$ cat config.mk
export PLATFORM = ihp-sg13g2
export DESIGN_NAME = counter
export DESIGN_NICKNAME = d
export VERILOG_FILES = /design/src/rtl/counter.sv
export SDC_FILE = /design/constraint.sdc
export NUM_CORES = 1
export LEC_CHECK = 0
export BUFFER_PORTS_ARGS = -buffer_cell sg13g2_buf_2
export CAP_MARGIN = 40
export CORE_AREA = 25 25 88 91
export DETAILED_ROUTE_END_ITERATION = 12
export DIE_AREA = 0 0 113 116
export PLACE_DENSITY = 0.5
export SLEW_MARGIN = 20
export SYNTH_ARGS = -nofsm -noshare
export SYNTH_HDL_FRONTEND = slang
export SYNTH_SLANG_ARGS = --single-unit
$ cat constraint.sdc
create_clock -name clk -period 2.65 [get_ports clk]
set_input_delay 0.53 -clock clk [delete_from_list [all_inputs] [get_ports clk]]
set_output_delay 0.53 -clock clk [all_outputs]
set_load 0.02 [all_outputs]
$ cat src/rtl/counter.sv
// Free-running binary up-counter with terminal-count decode, a one-cycle wrap
// pulse and a modulo tally of completed wraps. Optional saturation at MAX_COUNT.
module counter #(
    parameter int unsigned      WIDTH          = 8,
    parameter logic [WIDTH-1:0] MAX_COUNT      = {WIDTH{1'b1}},
    parameter bit               SATURATE       = 1'b0,
    parameter int unsigned      WRAP_CNT_WIDTH = 8
) (
    input  logic                      clk,
    input  logic                      reset,
    output logic [WIDTH-1:0]          count,
    output logic                      tc,
    output logic                      wrap,
    output logic [WRAP_CNT_WIDTH-1:0] wrap_count
);

    logic [WIDTH-1:0]          r_count;
    logic                      r_wrap;
    logic [WRAP_CNT_WIDTH-1:0] r_wrap_count;
    logic                      w_at_max;

    assign w_at_max = (r_count == MAX_COUNT);

    always_ff @(posedge clk or posedge reset) begin
        if (reset) begin
            r_count      <= '0;
            r_wrap       <= 1'b0;
            r_wrap_count <= '0;
        end else begin
            // wrap is only ever set on the MAX_COUNT->0 edge, so it self-clears next edge
            r_wrap <= 1'b0;
            if (!w_at_max) begin
                r_count <= r_count + 1'b1;
            end else if (!SATURATE) begin
                r_count      <= '0;
                r_wrap       <= 1'b1;
                r_wrap_count <= r_wrap_count + 1'b1;
            end
        end
    end

    assign count      = r_count;
    assign tc         = w_at_max;
    assign wrap       = r_wrap;
    assign wrap_count = r_wrap_count;

endmodule

==> results of run 1 <==
-- worst reg2reg max path, stage by stage (launching register included) --
cell	delay [ns]
dfrbpq_1	0.25
nand4_1	0.30
nor4_2	0.27
nand3_1	0.14
xnor2_1	0.10
-- kinds of logic (layout without fill, tap and decap cells) --
kind of cell | Yosys count | count (layout)
XOR/XNOR | 15 | 15
buffers and inverters | 3 | 32
flip-flops | 17 | 17
AND/OR/NAND/NOR | 18 | 18
-- metrics by stage --
stage | cells | area, um^2 | worst slack [ns] | hold WS (ns) | util [%]
2_1_floorplan | 53 | 1240 | 1.28 | 0.320 | -
3_3_place_gp | 74 | 1430 | 1.21 | 0.272 | 35.7
3_5_place_dp | 74 | 1430 | 1.15 | 0.275 | 35.7
4_1_cts | 82 | 1490 | 0.936 | 0.293 | 37.2
5_1_grt | 82 | 1490 | 0.820 | 0.309 | 37.2
6_report | 82 | 1490 | 0.982 | 0.288 | 37.2
-- worst max-delay path by stage --
stage               end  slack, ns  depth (start not counted)
global placement     tc       1.21                          4
CTS                  tc       0.94                          4
detailed placement   tc       1.15                          4
floorplan            tc       1.28                          3
finish               tc       0.98                          4
global route         tc       0.82                          4
-- sequential cells by signal, summed over array words and instances, names as in the netlist --
signal      count
count           8
wrap            1
wrap_count      8
-- power by group --
part | switching [uW] | internal (uW)
logic | 3.33 | 0.879
clock network | 56.7 | 40.8
registers | 0 | 339
-- cells in the final DEF, fill, tap and decap left out --
| cell type | instances |
|---|---|
| buf_2 | 24 |
| dfrbpq_1 | 17 |
| xnor2_1 | 8 |
| xor2_1 | 7 |
| inv_1 | 6 |
| nand2_1 | 5 |
| nand3_1 | 4 |
| nand4_1 | 2 |
| nor2_1 | 2 |
| buf_1 | 2 |
| and2_1 | 1 |
| nor4_2 | 1 |
| and3_1 | 1 |
| and4_1 | 1 |
| nor3_1 | 1 |
-- per-layer routing --
metal	share of wire, %	routed length (um)	global-route usage, %	up-vias
Metal1	-	-	-	242
Metal2	50	1010	5.06	183
Metal3	50	1010	4.20	2
Metal4	0.20	4	0	0
Metal5	0	0	0	-
-- synthesized netlist by cell type --
| cell type | number | area [um^2] |
|---|---|---|
| dfrbpq_1 | 17 | 833 |
| xnor2_1 | 8 | 116 |
| xor2_1 | 7 | 102 |
| nand2_1 | 5 | 36.3 |
| nand3_1 | 4 | 36.3 |
| inv_1 | 3 | 16.3 |
| nand4_1 | 2 | 21.8 |
| nor2_1 | 2 | 14.5 |
| and2_1 | 1 | 9.07 |
| and3_1 | 1 | 12.7 |
| and4_1 | 1 | 14.5 |
| nor3_1 | 1 | 9.07 |
| nor4_2 | 1 | 21.8 |
-- layout make-up --
cell class | instances | area (um^2) | share of cell area (%)
Clock buffer | 5 | 45.4 | 3.04
Clock inverter | 3 | 16.3 | 1.09
Inverter | 3 | 16.3 | 1.09
Multi-Input combinational cell | 33 | 394 | 26.4
Sequential cell | 17 | 833 | 55.8
Timing Repair Buffer | 21 | 187 | 12.5
==> impl_metrics.json, run 1 <==
{
  "p_total_uw": 441,
  "worstPathRequired_ns": 2.12,
  "vias_per_cell": 5.21,
  "slew_headroom_pct": 87.6,
  "clock_sinks": 17,
  "r2r_end": "wrap_count[7]",
  "area_growth_pct": 20.0,
  "avgSynthCellArea_um2": 23.5,
  "hpwl_um": 1630,
  "period_needed_ns": 1.67,
  "syn-cell-area_um2": 1240,
  "min_path_cells": 1,
  "yosys_register_bits": 17,
  "grt_usage_pct": 2.30,
  "synth_compound_area_share_pct": 0,
  "yosys-mux-area-fraction_pct": 0,
  "rsz0062_at_grt": "false",
  "clock_latency_ns": 0.18,
  "min_from": "wrap_count[7]",
  "path_clk_slew_ns": 0.06,
  "tap_cells": 0,
  "grt.overflow.total": 0,
  "ys_seq_area_share_pct": 67.0,
  "startpoint_type": "register",
  "cts_setup_buffers": 0,
  "holdCritPathClass": "reg -> reg",
  "startpoint": "count[0]",
  "cts_hold_buf": 0,
  "port-buffer-count": 19,
  "post-route-period-util_pct": 62.9,
  "fp.dieW_um": 113,
  "grt_pass1_vias": 473,
  "routabilityCongestion": 0.505,
  "max_slew.worst_pin.slew_ns": 0.312,
  "drv_slew": 0,
  "worst-path-max-fanout": 6,
  "cts.path.max_buffers": 2,
  "postRouteAntennaNets": 0,
  "synth_xor_area_share_pct": 17.5,
  "syn-num-nets": 55,
  "fin_skew_ns": 0.00598,
  "crit_chain": "nand4_1 -> nor2_1 -> and2_1 -> buf_2",
  "yosys_warnings": 1,
  "synth_cells": 53,
  "cts_tree": "built",
  "ff2ff_setup_slack_ns": 1.49,
  "start_util_pct": 31.0,
  "fp-row-count": 17,
  "vdd_drop_max_mv": 1.38,
  "drv_fanout": 0,
  "die_y_um": 116,
  "max_freq_ghz": 0.600,
  "grt_max_degree": 9,
  "n_antenna_cell": 0,
  "fin_nets": 83,
  "finalHoldViolCount": 0,
  "synth_comb_area_leader": "XOR/XNOR gates",
  "power.density_nw_per_um2": 296,
  "finalSetupViolCount": 0,
  "vias": 427,
  "fillCellCount": 266,
  "max_stage_delay_ns": 0.30,
  "synth_cell_type_count": 13,
  "cts_resized": 0,
  "worst_path_dominant_cell_family": "simple AND/OR/NAND/NOR gates",
  "power_leakage_uw": 0.162,
  "hold_path_end": "wrap_count[7]",
  "routed_wl_um": 2030,
  "worstPathArrival_ns": 1.14,
  "ff2ff_path_depth": 4,
  "pin_count": 20,
  "antenna_found_initial": 0,
  "htree_levels": 2,
  "drive_gt1_share_pct": 30.5,
  "cts_root_buf": "buf_2",
  "yosys.area_share.simple_pct": 14.2,
  "drc": 0,
  "cap_violations": 0,
  "dieArea_um2": 13100,
  "status": "complete, no violations",
  "coreArea_um2": 4010,
  "routedWlPerCell_um": 24.7,
  "cpMaxStageDelayCell": "nand4_1",
  "tns_ns": 0,
  "drtIter0Drc": 22,
  "crit_type": "reg -> out",
  "grt_first_pass_wirelength_um": 3000,
  "cp-end-kind": "primary output",
  "cts_made_buffers": 5,
  "cp.buffers_inverters": 1,
  "drt_pass1_iterations": 4,
  "r2r-start": "count[0]"
}
Note: power is estimated with default switching activity, not from simulation.
==> run 2, diff against run 1 <==
Settings changed: ABC_AREA from default to 1, PLACE_DENSITY 0.5 to 0.56.
Clock period 2.65 ns to 1.57 ns, I/O delays scaled along.
==> run 2 against run 1 <==
Net effect: via count grew 38%; hold slack gained 0.018 ns; cell area up 14%; sequential power is 69% higher; non-clock buffer count grew 2; sequential share of layout area decreased by 6.9 points; flip-flop and latch count unchanged; global-route usage is 0.80 points higher; critical path depth rose by 1; count of clock-buffer cells in the layout unchanged.
==> impl_metrics.json, run 2 <==
{
  "cts_hold_buf": 0,
  "cap_violations": 0,
  "drv_fanout": 0,
  "routedWlPerCell_um": 23.2,
  "dp.cells": 105,
  "yosys.area.top_type": "dfrbpq_1",
  "die_y_um": 116,
  "fin_nets": 114,
  "synth_compound_area_share_pct": 0,
  "cts_made_buffers": 5,
  "antenna_found_initial": 0,
  "rsz0062_at_grt": "false",
  "clock_sinks": 17,
  "vias_per_cell": 5.20,
  "holdCritPathClass": "reg -> reg",
  "hpwl_um": 2010,
  "post-route-period-util_pct": 89.1,
  "routabilityCongestion": 0.512,
  "power_leakage_uw": 0.148,
  "grt_usage_pct": 3.10,
  "tap_cells": 0,
  "yosys_register_bits": 17,
  "status": "complete, no violations",
  "fin_skew_ns": 0.00687,
  "max_slew.worst_pin.slew_ns": 0.239,
  "yosys_warnings": 1,
  "worst-path-max-fanout": 5,
  "drv_slew": 0,
  "finalHoldViolCount": 0,
  "grt_max_degree": 9,
  "synth_cell_type_count": 14,
  "dieArea_um2": 13100,
  "drtIter0Drc": 30,
  "hold_ws_ns": 0.306,
  "drc": 0,
  "finalSetupViolCount": 0,
  "grt.overflow.total": 0,
  "power.density_nw_per_um2": 443,
  "path_clk_slew_ns": 0.05,
  "startpoint_type": "register",
  "n_antenna_cell": 0,
  "final_common_cell": "buf_2",
  "crit_type": "reg -> out",
  "grt_first_pass_wirelength_um": 4290,
  "ys_top_cells_by_area": "dfrbpq_1, nand2_1, xnor2_1",
  "synth_cells": 84,
  "drive_gt1_share_pct": 26.5,
  "syn-num-nets": 86,
  "yosys.area_share.simple_pct": 26.1,
  "layout_common_cells": "buf_2, nand2_1, dfrbpq_1",
  "port-buffer-count": 19,
  "avgSynthCellArea_um2": 17.3,
  "fp-row-count": 17,
  "pin_count": 20,
  "clock_latency_ns": 0.20,
  "placed_area_um2": 1640,
  "fin_util_pct": 42.4,
  "yosysMostFrequentCell": "nand2_1",
  "fin_area_um2": 1700,
  "tns_ns": 0,
  "max_freq_ghz": 0.715,
  "fin_cells": 113,
  "htree_levels": 2,
  "grt_pass1_vias": 642,
  "cts_resized": 0,
  "ff2ff_setup_slack_ns": 0.49,
  "synthFlopType": "dfrbpq_1",
  "cts_root_buf": "buf_2",
  "yosys-mux-area-fraction_pct": 0,
  "vdd_drop_max_mv": 2.28,
  "vias": 588,
  "fp.dieW_um": 113,
  "worstPathArrival_ns": 1.09,
  "routed_wl_um": 2620,
  "synth_xor_area_share_pct": 12.0,
  "yosysTopAreaCellShare_pct": 57.3,
  "cp-end-kind": "primary output",
  "start_util_pct": 36.2,
  "drt_pass1_iterations": 4,
  "cts.path.max_buffers": 2,
  "worstPathRequired_ns": 1.26,
  "coreArea_um2": 4010,
  "period_needed_ns": 1.40,
  "cts_tree": "built",
  "ys_seq_area_share_pct": 57.3,
  "syn-cell-area_um2": 1450,
  "area_growth_pct": 17.0,
  "slew_headroom_pct": 90.5,
  "postRouteAntennaNets": 0,
  "cts_setup_buffers": 0,
  "yosys-top-cells-count": "nand2_1, dfrbpq_1, nand3_1, inv_1, xnor2_1",
  "synth_comb_area_leader": "simple AND/OR/NAND/NOR gates"
}
-- run 2: cell types whose count changed in the layout (fill, tap and decap cells not counted), sizes merged, moves of 2 or more --
| cell | delta |
|---|---|
| nand2 | +18 |
| nand3 | +7 |
| inv | +6 |
| nor2 | +3 |
| xor2 | -3 |
| buf | +2 |
| nor3 | +2 |
-- run 2: area by class of cell --
class | count | area (um^2)
fill | 264 | 2310
sequential | 17 | 833
multi-input combinational | 56 | 553
timing repair buffer | 23 | 201
inverter | 9 | 50.8
clock buffer | 5 | 45.4
clock inverter | 3 | 16.3
-- run 2: worst paths after layout --
check / from / endpoint / depth (start not counted)
max: count[0] / tc / 5
min: count[3] / count[3] / 1
max reg2reg: count[0] / wrap_count[6] / 6
min reg2reg: count[3] / count[3] / 1
max in group asynchronous: reset / wrap_count[2] / 3
min in group asynchronous: reset / count[0] / 2
-- run 2: through the flow --
step | worst slack (ns) | power (uW)
after floorplan | 0.462 | 585
after global placement | 0.409 | 589
after detailed placement | 0.365 | 589
after CTS | 0.142 | 760
after global routing | 0.0380 | 777
final | 0.171 | 753
-- run 2: where the power goes --
part           switching (uW)  internal, uW
Clock                     104          69.0
Combinational            5.92          1.49
Sequential                  0           572
-- run 2: logic make-up after synthesis --
family,Yosys count
buf+inv,11
xor+xnor,12
simple gates,44
flops,17
-- run 2: per-layer routing --
metal / vias up / wire, um / global-route usage [%]
Metal2: 258 / 1420 / 7.84
Metal4: 0 / 0 / 0
Metal1: 330 / - / -
Metal3: 0 / 1200 / 4.84
Metal5: - / 0 / 0
-- run 2: critical path: stages, from the launching register on --
cell,delay [ns]
dfrbpq_1,0.25
nand2_2,0.08
nor3_2,0.09
nand3_1,0.19
nor3_2,0.15
buf_2,0.14
==> run 3, diff against run 2 <==
Settings changed: CORE_AREA 25 25 88 91 to default, CORE_MARGIN from default to 25, CORE_UTILIZATION from default to 35, CTS_BUF_LIST from default to sg13g2_buf_16, DIE_AREA 0 0 113 116 to default, PLACE_DENSITY 0.56 to 0.55.
Clock period 1.57 ns to 1.2 ns, I/O delays scaled along.
==> run 3 against run 2 <==
Net effect: register-to-register slack got worse by 0.41 ns; worst setup slack lost 0.12 ns; sequential share of layout area is 6.1 points lower; critical path depth stayed put; routed wire length increased by 2.2%; critical endpoint unchanged.
==> impl_metrics.json, run 3 (synthesized netlist as in run 2, its figures left out) <==
{
  "status": "complete, no violations",
  "grt_first_pass_wirelength_um": 4200,
  "slew_headroom_pct": 90.4,
  "crit_type": "reg -> out",
  "switching_power_uw": 202,
  "finalHoldViolCount": 0,
  "r2r_end": "wrap_count[2]",
  "drtIter0Drc": 22,
  "fin_area_um2": 1950,
  "final_common_cell": "nand2_1",
  "min_path_cells": 1,
  "seq_power_share_pct": 48.1,
  "layout_common_cells": "nand2_1, buf_2, dfrbpq_1",
  "ff2ff_setup_slack_ns": 0.08,
  "p_comb_share_pct": 0.6,
  "p_clk_share_pct": 51.3,
  "cts_hold_buf": 0,
  "fp.dieW_um": 114,
  "cts_made_buffers": 5,
  "cpMaxStageDelayCell": "dfrbpq_2",
  "fin_nets": 123,
  "worst-path-max-fanout": 4,
  "ff2ff_path_depth": 7,
  "drt_pass1_iterations": 2,
  "finalSetupViolCount": 0,
  "cp_common_cell": "nor3_2",
  "metal4_length_um": 5,
  "vias_per_cell": 5.13,
  "drive_gt1_share_pct": 27.9,
  "n_antenna_cell": 0,
  "fp-row-count": 16,
  "r2r-start": "count[0]",
  "port-buffer-count": 19,
  "grt_usage_pct": 3.16,
  "tns_ns": 0,
  "startpoint_type": "register",
  "holdCritPathClass": "reg -> reg",
  "vdd_drop_max_mv": 8.38,
  "routabilityCongestion": 0.455,
  "die_y_um": 114,
  "placed_area_um2": 1650,
  "cts_root_buf": "buf_16",
  "grt_max_degree": 9,
  "max_stage_delay_ns": 0.20,
  "pin_count": 20,
  "drv_fanout": 0,
  "power.density_nw_per_um2": 805,
  "routed-wl-metal3_um": 1090,
  "cap_violations": 0,
  "routedLengthmetal2_um": 1590,
  "period_needed_ns": 1.14,
  "post-route-period-util_pct": 95.4,
  "hold_path_end": "count[1]",
  "clock_latency_ns": 0.13,
  "worstPathRequired_ns": 0.96,
  "tap_cells": 0,
  "worstPathArrival_ns": 0.90,
  "hpwl_um": 1880,
  "htree_levels": 2,
  "start_util_pct": 37.6,
  "cts_tree": "built",
  "area_growth_pct": 34.5,
  "drc": 0,
  "routed_wl_um": 2680,
  "clock_sinks": 17,
  "max_slew.worst_pin.slew_ns": 0.240,
  "max_freq_ghz": 0.874,
  "routedWlPerCell_um": 22.0,
  "power_leakage_uw": 0.129,
  "swShare_pct": 12.8,
  "vias": 626,
  "fillCellCount": 239,
  "intPower_uw": 1370,
  "cts.path.max_buffers": 2,
  "crit_chain": "nand2_2 -> nor3_2 -> nand3_1 -> nor3_2 -> buf_2",
  "drv_slew": 0,
  "path_clk_slew_ns": 0.02,
  "cp-end-kind": "primary output",
  "min_from": "count[1]",
  "postRouteAntennaNets": 0,
  "antenna_found_initial": 0,
  "grt.overflow.total": 0,
  "coreArea_um2": 3860,
  "grt_pass1_vias": 660,
  "fin_skew_ns": 0.00119,
  "dieArea_um2": 13100
}
==> run 3: cell types whose count changed in the layout (fill, tap and decap cells not counted), sizes merged <==
cell | previous run | this run
buf | 28 | 37
==> run 3: area by class of cell <==
type	instances	area, um^2	area share (%)
clock buffer	5	227	11.6
clock inverter	3	16.3	0.836
inverter	9	50.8	2.60
multi-input combinational	56	553	28.3
sequential	17	838	42.9
timing repair buffer	32	269	13.7
==> run 3: how the worst max path moves through the flow <==
stage          depth (start not counted)            end  slack (ns)     start
5_1_grt                                7  wrap_count[3]      -0.007  count[0]
3_5_place_dp                           6  wrap_count[4]        0.11  count[0]
4_1_cts                                5             tc        0.04  count[0]
6_report                               5             tc        0.06  count[0]
2_1_floorplan                          4             tc        0.17  count[0]
3_3_place_gp                           5             tc        0.15  count[1]
==> run 3: timing repair <==
item                                    CTS  global route
setup buffers                             1             7
pin swaps                                 0             4
endpoints found under the setup margin    1             7
resized for setup                         0             4
==> run 3: stage by stage <==
step	hold slack (ns)	cells	power, uW	setup slack (ns)	utilization (%)
floorplan	0.334	84	766	0.166	-
global placement	0.291	106	770	0.151	42.6
detailed placement	0.296	106	770	0.113	42.6
CTS	0.301	115	1580	0.0400	49.1
global route	0.297	122	1630	-0.00671	50.6
finish	0.280	122	1570	0.0552	50.6
==> run 3: power by group through the flow <==
stage                     Sequential [uW]  Combinational (uW)  Clock, uW
after global placement                760                9.73          0
after CTS                             755                9.89        817
after global routing                  757                10.9        859
after detailed placement              760                9.88          0
final                                 757                9.46        807
after floorplan                       760                5.36          0
==> run 3: routing by layer <==
metal   vias to the layer above  part of all wire (%)  GRT usage (%)
Metal1                      351                     -              -
Metal2                      273                    59           8.35
Metal3                        2                    41           4.72
Metal4                        0                  0.19              0
Metal5                        -                     0              0
==> run 3: critical path, delay by kind of cell (launching register included) <==
family                 cells  cell delay [ns]
AND/OR/NAND/NOR            4             0.45
flip-flops                 1             0.20
buffers and inverters      1             0.12
